===== src/rtl/calc_pkg.sv =====
// Shared types and constants for the four-function calculator: sequencer
// state encoding, datapath widths, error codes and ALU operator codes.
package calc_pkg;

  localparam int OPND_W = 13;
  localparam int RES_W  = 25;

  typedef enum logic [2:0] {
    ENTER_A = 3'd0,
    ENTER_B = 3'd1,
    LOAD_B  = 3'd2,
    EXEC    = 3'd3,
    SHOW_R  = 3'd4,
    ERR     = 3'd5
  } state_e;

  localparam logic [1:0] ERR_NONE    = 2'd0;
  localparam logic [1:0] ERR_TIMEOUT = 2'd1;
  localparam logic [1:0] ERR_MEM_OVF = 2'd2;

  localparam logic [3:0] OP_ADD = 4'd0;
  localparam logic [3:0] OP_SUB = 4'd1;
  localparam logic [3:0] OP_MUL = 4'd2;
  localparam logic [3:0] OP_DIV = 4'd3;

endpackage


===== src/rtl/calc_timeout_ctr.sv =====
// Clear/enable cycle counter that saturates at TIMEOUT and flags the terminal
// count; used to bound how long the sequencer waits on the ALU.
module calc_timeout_ctr #(
  parameter int TIMEOUT = 16
) (
  input  logic clk,
  input  logic rst_n,
  input  logic clr,
  input  logic en,
  output logic tc
);

  localparam int CNT_W = $clog2(TIMEOUT + 1);
  localparam logic [CNT_W-1:0] TERM = CNT_W'(TIMEOUT);

  logic [CNT_W-1:0] cnt;

  always_ff @(posedge clk) begin
    if (!rst_n || clr) begin
      cnt <= '0;
    end else if (en && (cnt != TERM)) begin
      cnt <= cnt + 1'b1;
    end
  end

  assign tc = (cnt == TERM);

endmodule


===== src/rtl/calc_sequencer.sv =====
// Calculator control FSM: key pulses to register-bank load strobes, ALU
// start/done handshake, memory register. Memory feature gated by CALC_MEMORY_EN.
module calc_sequencer
  import calc_pkg::*;
#(
  parameter int TIMEOUT = 16
) (
  input  logic                     clk,
  input  logic                     rst_n,
  input  logic                     btn_op,
  input  logic                     btn_equal,
  input  logic                     btn_clear,
  input  logic                     btn_new,
  input  logic                     btn_mr,
  input  logic                     btn_ms,
  input  logic [3:0]               op_code,
  input  logic signed [RES_W-1:0]  result,
  input  logic                     alu_done,
  output logic                     ld_a,
  output logic                     ld_b,
  output logic                     ld_op,
  output logic                     ld_r,
  output logic                     ld_m,
  output logic                     alu_start,
  output logic signed [OPND_W-1:0] memory,
  output logic                     busy,
  output logic                     error,
  output logic [1:0]               err_code,
  output logic [2:0]               state
);

  state_e st;
  logic   tmo;
  logic   unused_inputs;

  // Only the highest-priority key in a cycle acts (clear > equal > op > new > mr > ms).
  logic key_equal, key_op, key_new;
  assign key_equal = btn_equal & ~btn_clear;
  assign key_op    = btn_op & ~(btn_clear | btn_equal);
  assign key_new   = btn_new & ~(btn_clear | btn_equal | btn_op);

`ifdef CALC_MEMORY_EN
  logic                     key_mr, key_ms;
  logic                     b_from_mem;
  logic signed [OPND_W-1:0] mem_q;

  assign key_mr = btn_mr & ~(btn_clear | btn_equal | btn_op | btn_new);
  assign key_ms = btn_ms & ~(btn_clear | btn_equal | btn_op | btn_new | btn_mr);
  assign memory = mem_q;
  assign unused_inputs = ^op_code;

  function automatic logic fits_opnd(input logic signed [RES_W-1:0] v);
    return (&v[RES_W-1:OPND_W-1]) | ~(|v[RES_W-1:OPND_W-1]);
  endfunction
`else
  assign memory = '0;
  assign unused_inputs = ^{op_code, result, btn_mr, btn_ms};
`endif

  calc_timeout_ctr #(.TIMEOUT(TIMEOUT)) u_tmo (
    .clk   (clk),
    .rst_n (rst_n),
    .clr   (st == LOAD_B),
    .en    (st == EXEC),
    .tc    (tmo)
  );

  always_ff @(posedge clk) begin
    if (!rst_n) begin
      st        <= ENTER_A;
      ld_a      <= 1'b0;
      ld_b      <= 1'b0;
      ld_op     <= 1'b0;
      ld_r      <= 1'b0;
      ld_m      <= 1'b0;
      alu_start <= 1'b0;
      err_code  <= ERR_NONE;
`ifdef CALC_MEMORY_EN
      mem_q      <= '0;
      b_from_mem <= 1'b0;
`endif
    end else begin
      ld_a      <= 1'b0;
      ld_b      <= 1'b0;
      ld_op     <= 1'b0;
      ld_r      <= 1'b0;
      ld_m      <= 1'b0;
      alu_start <= 1'b0;
      if (btn_clear) begin
        st       <= ENTER_A;
        err_code <= ERR_NONE;
`ifdef CALC_MEMORY_EN
        b_from_mem <= 1'b0;
`endif
      end else begin
        unique case (st)
          ENTER_A: begin
            if (key_op) begin
              ld_a  <= 1'b1;
              ld_op <= 1'b1;
              st    <= ENTER_B;
            end
          end
          ENTER_B: begin
            if (key_equal) begin
              st <= LOAD_B;
`ifdef CALC_MEMORY_EN
              ld_b <= ~b_from_mem;
`else
              ld_b <= 1'b1;
`endif
            end else if (key_op) begin
              ld_op <= 1'b1;
`ifdef CALC_MEMORY_EN
            end else if (key_mr) begin
              ld_m       <= 1'b1;
              b_from_mem <= 1'b1;
`endif
            end
          end
          LOAD_B: begin
            alu_start <= 1'b1;
            st        <= EXEC;
          end
          // Done wins over a coinciding terminal count.
          EXEC: begin
            if (alu_done) begin
              ld_r <= 1'b1;
              st   <= SHOW_R;
            end else if (tmo) begin
              err_code <= ERR_TIMEOUT;
              st       <= ERR;
            end
          end
          SHOW_R: begin
            if (key_new) begin
              st <= ENTER_A;
`ifdef CALC_MEMORY_EN
              b_from_mem <= 1'b0;
            end else if (key_ms) begin
              if (fits_opnd(result)) begin
                mem_q <= result[OPND_W-1:0];
              end else begin
                err_code <= ERR_MEM_OVF;
                st       <= ERR;
              end
`endif
            end
          end
          ERR: ;
          default: st <= ENTER_A;
        endcase
      end
    end
  end

  assign busy  = (st == EXEC);
  assign error = (st == ERR);
  assign state = st;

endmodule


===== config.mk =====
export PLATFORM = asap7
export DESIGN_NAME = calc_sequencer
export DESIGN_NICKNAME = d
export VERILOG_FILES = /design/src/rtl/calc_pkg.sv /design/src/rtl/calc_timeout_ctr.sv /design/src/rtl/calc_sequencer.sv
export SDC_FILE = /design/constraint.sdc
export NUM_CORES = 1
export LEC_CHECK = 0
export ABC_AREA = 1
export BUFFER_PORTS_ARGS = -buffer_cell BUFx2_ASAP7_75t_R
export CORE_ASPECT_RATIO = 0.8
export CORE_MARGIN = 2.5
export CORE_UTILIZATION = 45
export CORNER = BC
export CTS_CLUSTER_DIAMETER = 50
export DETAILED_ROUTE_END_ITERATION = 10
export GPL_ROUTABILITY_DRIVEN = 0
export PLACE_DENSITY = 0.85
export SYNTH_ARGS = -nofsm -noshare
export SYNTH_HDL_FRONTEND = slang
export SYNTH_SLANG_ARGS = --single-unit

===== constraint.sdc =====
# times in ps, capacitances in fF
create_clock -name clk -period 190 [get_ports clk]
set_input_delay 28.5 -clock clk [delete_from_list [all_inputs] [get_ports clk]]
set_output_delay 28.5 -clock clk [all_outputs]
set_load 5 [all_outputs]

==> results.ini, run 1 <==
[place]
hpwlAfterDp_um = 248
numPortBuffers = 17
placed_cell_area_um2 = 15.7
pre_cts_slack_ps = 17.0

[grt]
grt_overflow = 0
grt_pass1_wl_um = 449
grt_usage_pct = 3.14
grt_pass1_vias = 916
grt_max_degree = 8

[routing]
m3WireLength_um = 131
drtPass1Iterations = 2
ant_nets = 0
routed_wl_um = 286
drc_errors = 0
wl_per_cell_um = 1.57
m2_length_um = 100
wl_m4_um = 39
vias_per_cell = 5.26
drt_iter0_drc = 1
vias = 958

[clock_network]
cts_buffers = 3
clk_pin_slew_ps = 19
clk_latency_ps = 31
root_buffer = BUFx2
cts_tree = built
cts_sinks = 14
ctsHoldBuffers = 0
cts_max_level = 1
ctsLongestPathBuffers = 2

[critical_path]
crit_arrival_ps = 157
startpoint = state[1]$_SDFFE_PP0P_
critPathMaxStageDelay_ps = 59
r2r_cells = 7
start_kind = flip-flop
cpMaxStageDelayCell = DFFHQNx2
path_buf_inv = 3
cp_max_fo = 6
worstPathRequired_ps = 162
cp-end-kind = output port
critPathCapture = busy
crit_type = flip-flop to output port
worstReg2RegStart = state[1]$_SDFFE_PP0P_
crit_cells = 4
r2r_end = state[0]$_SDFFE_PP0P_
cp_cell_sequence = INVx4, NAND2x2, INVx2, BUFx2
critical_path.top_delay_family = flip-flops
rrSetupSlack_ps = 25

[floorplan]
row_count = 17
die-area_um2 = 113
initial_core_util_pct = 49.7
die_x_um = 11.3
pin_count = 64
core_region_area_um2 = 28.5
die_y_um = 10.0

[sta]
worst_pin_slew_ps = 42.6
hold_viol = 0
period_share_pct = 97.7
slew_headroom_pct = 86.7
finClkSkew_ps = 2.15
setup_viol = 0
tns_ps = 0
period_needed_ps = 186
finalWorstSetupSlack_ps = 4.44
clock.fmax_mhz = 5390
rsz0062_at_grt = false
holdWs_ps = 7.93
drv_slew = 0

[power]
p_comb_share_pct = 17.6
switchingPower_w = 0.0000630
power_frac_seq_pct = 54.8
p_int_w = 0.000141
swShare_pct = 30.8
p_total_w = 0.000204
clkPwrFrac_pct = 27.7
p_per_area_nw_per_um2 = 12600
power_leakage_nw = 9.77
vdd_drop_max_uv = 2890

[logic_synthesis]
yosys_warnings = 1
avgSynthCellArea_um2 = 0.111
synthTopCellsByCount = 19 x INVx1, 17 x NOR2x1, 16 x NAND2x1
synth_flop_cell = DFFHQNx1
synth.distinct_cells = 26
synth_top_area_cell = DFFHQNx1
synthArstFlopShare_pct = 0
synth-seq-cells = 14
synth_cells = 128
netlist_area_um2 = 14.2
yosysTopAreaCellShare_pct = 28.8
synthTopCellsByArea = DFFHQNx1 29%, NOR2x1 11%, NAND2x1 9.9%
seq_area_frac_synth_pct = 28.8
yosysMostFrequentCell = INVx1

[final_layout]
drive_above_1_share_pct = 27.7
fill_cells = 149
design_area_um2 = 16.2
nets = 188
diodes = 0
area_growth_pct = 14.2

[job]
drv_cap = 0

[min_path]
hold_class = input port to flip-flop

[status]
run_status = finished clean

==> power by group through the flow <==
stage | Combinational, W | Clock [W] | Sequential (W)
5_1_grt | 0.0000379 | 0.0000614 | 0.000112
3_5_place_dp | 0.0000343 | 0 | 0.000117
6_report | 0.0000359 | 0.0000566 | 0.000112
4_1_cts | 0.0000354 | 0.0000573 | 0.000112
3_3_place_gp | 0.0000338 | 0 | 0.000117
2_1_floorplan | 0.0000356 | 0 | 0.000116
==> stage by stage <==
step | utilization [%] | instances
floorplan | - | 142
global placement | 55.2 | 177
detailed placement | 55.2 | 177
CTS | 56.4 | 181
global route | 56.7 | 182
finish | 56.7 | 182
==> per-layer routing <==
| layer | track usage [%] | part of all wire, % |
|---|---|---|
| M4 | 2.05 | 14 |
| M2 | 5.99 | 35 |
| M6 | 0 | 0 |
| M7 | 0 | 0 |
| M5 | 1.03 | 4.9 |
| M3 | 6.25 | 46 |
==> area by class of cell <==
cell class	count	area, um2	area share [%]
Clock buffer	3	0.219	1.35
Inverter	23	1.15	7.12
Multi-Input combinational cell	72	7.44	46.0
Sequential cell	14	4.13	25.5
Tap cell	34	0.991	6.13
Tie cell	15	0.656	4.06
Timing Repair Buffer	21	1.59	9.83
==> state kept, by name (all words and copies together) (netlist names) <==
signal	flops
ld_r	1
ld_b	1
ld_op	1
err_code	1
alu_start	1
ld_a	1
u_tmo.cnt	5
state	3
==> cell usage in the layout (no fill, tap or decap) <==
master    instances
BUFx2            20
INVx1            19
NOR2x1           17
NAND2x1          16
TIELOx1          15
DFFHQNx1         11
AND3x1            8
AOI21x1           6
OAI21x1           5
AND2x2            4
NAND3x1           4
BUFx3             4
AO21x1            3
DFFHQNx2          3
NOR2x2            2
AOI211x1          2
INVx4             1
INVx3             1
INVx5             1
NAND2x2           1
INVx2             1
NOR3x1            1
OA21x2            1
AND2x4            1
OA211x2           1
==> cell families (layout without fill, tap and decap cells) <==
family	after synthesis	count (layout)	synth area share, %
and+or+nand+nor	54	54	37.6
DFF	14	14	28.8
buffers and inverters	41	47	18.3
AOI/OAI and AO/OA	18	18	14.9
other	1	15	0.309
==> worst register-to-register path, delay by kind of cell, from the launching register on <==
family           cells  stage delay (ps)
AND/OR/NAND/NOR      6               86
flip-flops           1               60
AO/OA/AOI/OAI        1               10
==> repair_timing <==
| action | in CTS | in global routing |
|---|---|---|
| hold endpoints to repair | 0 | 0 |
| setup endpoints to repair | 1 | 1 |
| resized for setup | 3 | 0 |
| setup buffers | 1 | 1 |
==> worst min path at each step <==
stage	startpoint	to	slack [ps]	depth (start not counted)
2_1_floorplan	btn_equal	ld_b$_SDFF_PP0_	29	1
3_3_place_gp	alu_done	ld_r$_SDFF_PP0_	43	2
3_5_place_dp	alu_done	ld_r$_SDFF_PP0_	43	2
4_1_cts	alu_done	ld_r$_SDFF_PP0_	7	2
5_1_grt	alu_done	ld_r$_SDFF_PP0_	6	2
6_report	alu_done	ld_r$_SDFF_PP0_	8	2
Note: power is estimated with default switching activity, not from simulation.
==> inputs of run 2 (changes only) <==
--- a/config.mk
+++ b/config.mk
@@ -15,6 +15,8 @@
 export DETAILED_ROUTE_END_ITERATION = 10
 export GPL_ROUTABILITY_DRIVEN = 0
 export PLACE_DENSITY = 0.85
+export REMOVE_ABC_BUFFERS = 1
+export SETUP_SLACK_MARGIN = 20.0
 export SYNTH_ARGS = -nofsm -noshare
 export SYNTH_HDL_FRONTEND = slang
 export SYNTH_SLANG_ARGS = --single-unit
==> constraint.sdc (replaced) <==
# times in ps, capacitances in fF
create_clock -name clk -period 200 [get_ports clk]
set_input_delay 30 -clock clk [delete_from_list [all_inputs] [get_ports clk]]
set_output_delay 30 -clock clk [all_outputs]
set_load 5 [all_outputs]
==> run 2 against run 1 <==
  * Power grew 1.7%
  * Flip-flop and latch count unchanged
  * Largest power group unchanged
  * Register-to-register slack improved by 8 ps
  * Critical path type unchanged
  * Clock-buffer cell count up 1
  * Highest routed layer unchanged
  * Largest cell class unchanged
==> results.ini, run 2 (synthesis results as in run 1) <==
[sta]
hold_viol = 0  ; unchanged
period_share_pct = 87.8
worst_pin_slew_ps = 43.0  ; +0.450 ps
tns_ps = 0  ; unchanged
rsz0062_at_grt = false
finalWorstSetupSlack_ps = 24.3  ; +19.9 ps
finClkSkew_ps = 2.01  ; -0.143 ps
setup_viol = 0  ; unchanged
slew_headroom_pct = 86.6  ; -0.14 points
drv_slew = 0  ; unchanged
period_needed_ps = 176
clock.fmax_mhz = 5690

[clock_network]
cts_buffers = 3  ; unchanged
cts_max_level = 1  ; unchanged
clk_pin_slew_ps = 19  ; about the same
clk_latency_ps = 32  ; about the same
cts_sinks = 14  ; unchanged
root_buffer = BUFx2
ctsLongestPathBuffers = 2  ; unchanged
cts_tree = built

[grt]
grt_max_degree = 9  ; +1
grt_overflow = 0  ; unchanged
grt_usage_pct = 3.37  ; +0.22 points
grt_pass1_vias = 952  ; +3.9%
grt_pass1_wl_um = 471  ; +4.9%

[power]
p_total_w = 0.000208  ; +1.7%
swShare_pct = 29.9  ; -0.94 points
p_per_area_nw_per_um2 = 12800  ; +0.86%
vdd_drop_max_uv = 1730  ; -40%
power_frac_seq_pct = 51.1  ; -3.7 points
p_comb_share_pct = 16.2  ; -1.4 points
switchingPower_w = 0.0000621  ; -1.4%
power_leakage_nw = 9.91  ; +1.4%
p_int_w = 0.000146  ; +3.1%
clkPwrFrac_pct = 32.7  ; +5.0 points

[final_layout]
area_growth_pct = 15.1
nets = 188  ; unchanged
largest_register_ffs = 5  ; unchanged
mostFrequentLayoutCells = 19 x INVx1, 19 x BUFx2, 17 x NOR2x1, 16 x NAND2x1, 15 x TIELOx1
diodes = 0  ; unchanged
drive_above_1_share_pct = 28.2  ; +0.49 points
regMostFlops = u_tmo.cnt
final_core_util_pct = 57.2  ; +0.46 points

[critical_path]
worstPathRequired_ps = 170  ; +9 ps
worstReg2RegStart = state[2]$_SDFFE_PP0P_
cp-end-kind = output port
critPathCapture = error
r2r_end = u_tmo.cnt[2]$_SDFFE_PP0P_
rrSetupSlack_ps = 33  ; +8 ps
crit_type = flip-flop to output port
cp_max_fo = 6  ; unchanged
start_kind = flip-flop
r2r_cells = 6  ; -1
crit_arrival_ps = 146  ; -11 ps
startpoint = state[1]$_SDFFE_PP0P_

[status]
run_status = finished clean

[routing]
drtPass1Iterations = 2  ; unchanged
vias_per_cell = 5.17  ; -1.7%
drc_errors = 0  ; unchanged
drt_iter0_drc = 20  ; +19
wl_per_cell_um = 1.63  ; +3.6%
vias = 947  ; -1.1%
routed_wl_um = 298  ; +4.2%
ant_nets = 0  ; unchanged

[place]
hpwlAfterDp_um = 256  ; +2.9%
numPortBuffers = 17  ; unchanged
pre_cts_slack_ps = 26.5  ; +9.47 ps

[floorplan]
pin_count = 64  ; unchanged
row_count = 17  ; unchanged
die_y_um = 10.0  ; unchanged
die-area_um2 = 113  ; unchanged
die_x_um = 11.3  ; unchanged
core_region_area_um2 = 28.5  ; unchanged
initial_core_util_pct = 49.7  ; unchanged

[job]
drv_cap = 0  ; unchanged

[min_path]
hold_class = input port to flip-flop

## run 2: cell types whose count changed in the layout (fill, tap and decap cells not counted), sizes merged
cell  change
BUF       +1
## run 2: area by class of cell
| cell class | instances | area (um2) |
|---|---|---|
| clock buffer | 4 | 0.335 |
| fill | 146 | 12.2 |
| inverter | 23 | 1.15 |
| multi-input combinational | 72 | 7.44 |
| sequential | 14 | 4.13 |
| tap | 34 | 0.991 |
| tie | 15 | 0.656 |
| timing repair buffer | 21 | 1.60 |
## run 2: metal layers
layer  up-vias  routed length, um  global-route usage (%)
M1         402                  -                       -
M2         464                106                    6.37
M3          63                128                    5.97
M4          18                 46                    2.73
M5           0                 17                    1.58
M6           0                  0                       0
M7           -                  0                       0
## run 2: stage by stage
| stage | hold slack (ps) | area, um2 | instances |
|---|---|---|---|
| final | 8.00 | 16.3 | 183 |
| after CTS | 7.93 | 16.3 | 183 |
| after global placement | 43.8 | 15.6 | 176 |
| after floorplan | 30.0 | 13.3 | 124 |
| after global routing | 6.94 | 16.3 | 183 |
| after detailed placement | 44.2 | 15.6 | 176 |
## run 2: worst min-delay path by stage
stage | endpoint | startpoint | cells after the start
floorplan | ld_b$_SDFF_PP0_ | btn_equal | 1
global placement | u_tmo.cnt[0]$_SDFFE_PP0P_ | u_tmo.cnt[0]$_SDFFE_PP0P_ | 1
detailed placement | ld_r$_SDFF_PP0_ | alu_done | 2
CTS | ld_r$_SDFF_PP0_ | alu_done | 2
global route | ld_r$_SDFF_PP0_ | alu_done | 2
finish | ld_r$_SDFF_PP0_ | alu_done | 2
## run 2: power by group through the flow
stage          Combinational (W)  Clock (W)  Sequential, W
3_3_place_gp           0.0000315          0       0.000111
3_5_place_dp           0.0000320          0       0.000111
6_report               0.0000336  0.0000679       0.000106
2_1_floorplan          0.0000259          0       0.000111
5_1_grt                0.0000352  0.0000726       0.000106
4_1_cts                0.0000330  0.0000682       0.000106
## run 2: repair_timing
item                       CTS  global route
setup buffers                3             0
resized for setup            3             1
hold buffers                 0             0
pin swaps                    1             0
setup endpoints to repair    2             1
## run 2: critical path, stage by stage (launching register included)
cell	delay, ps
DFFHQNx2	61
NAND2x1	22
NOR2x1	9
BUFx2	20
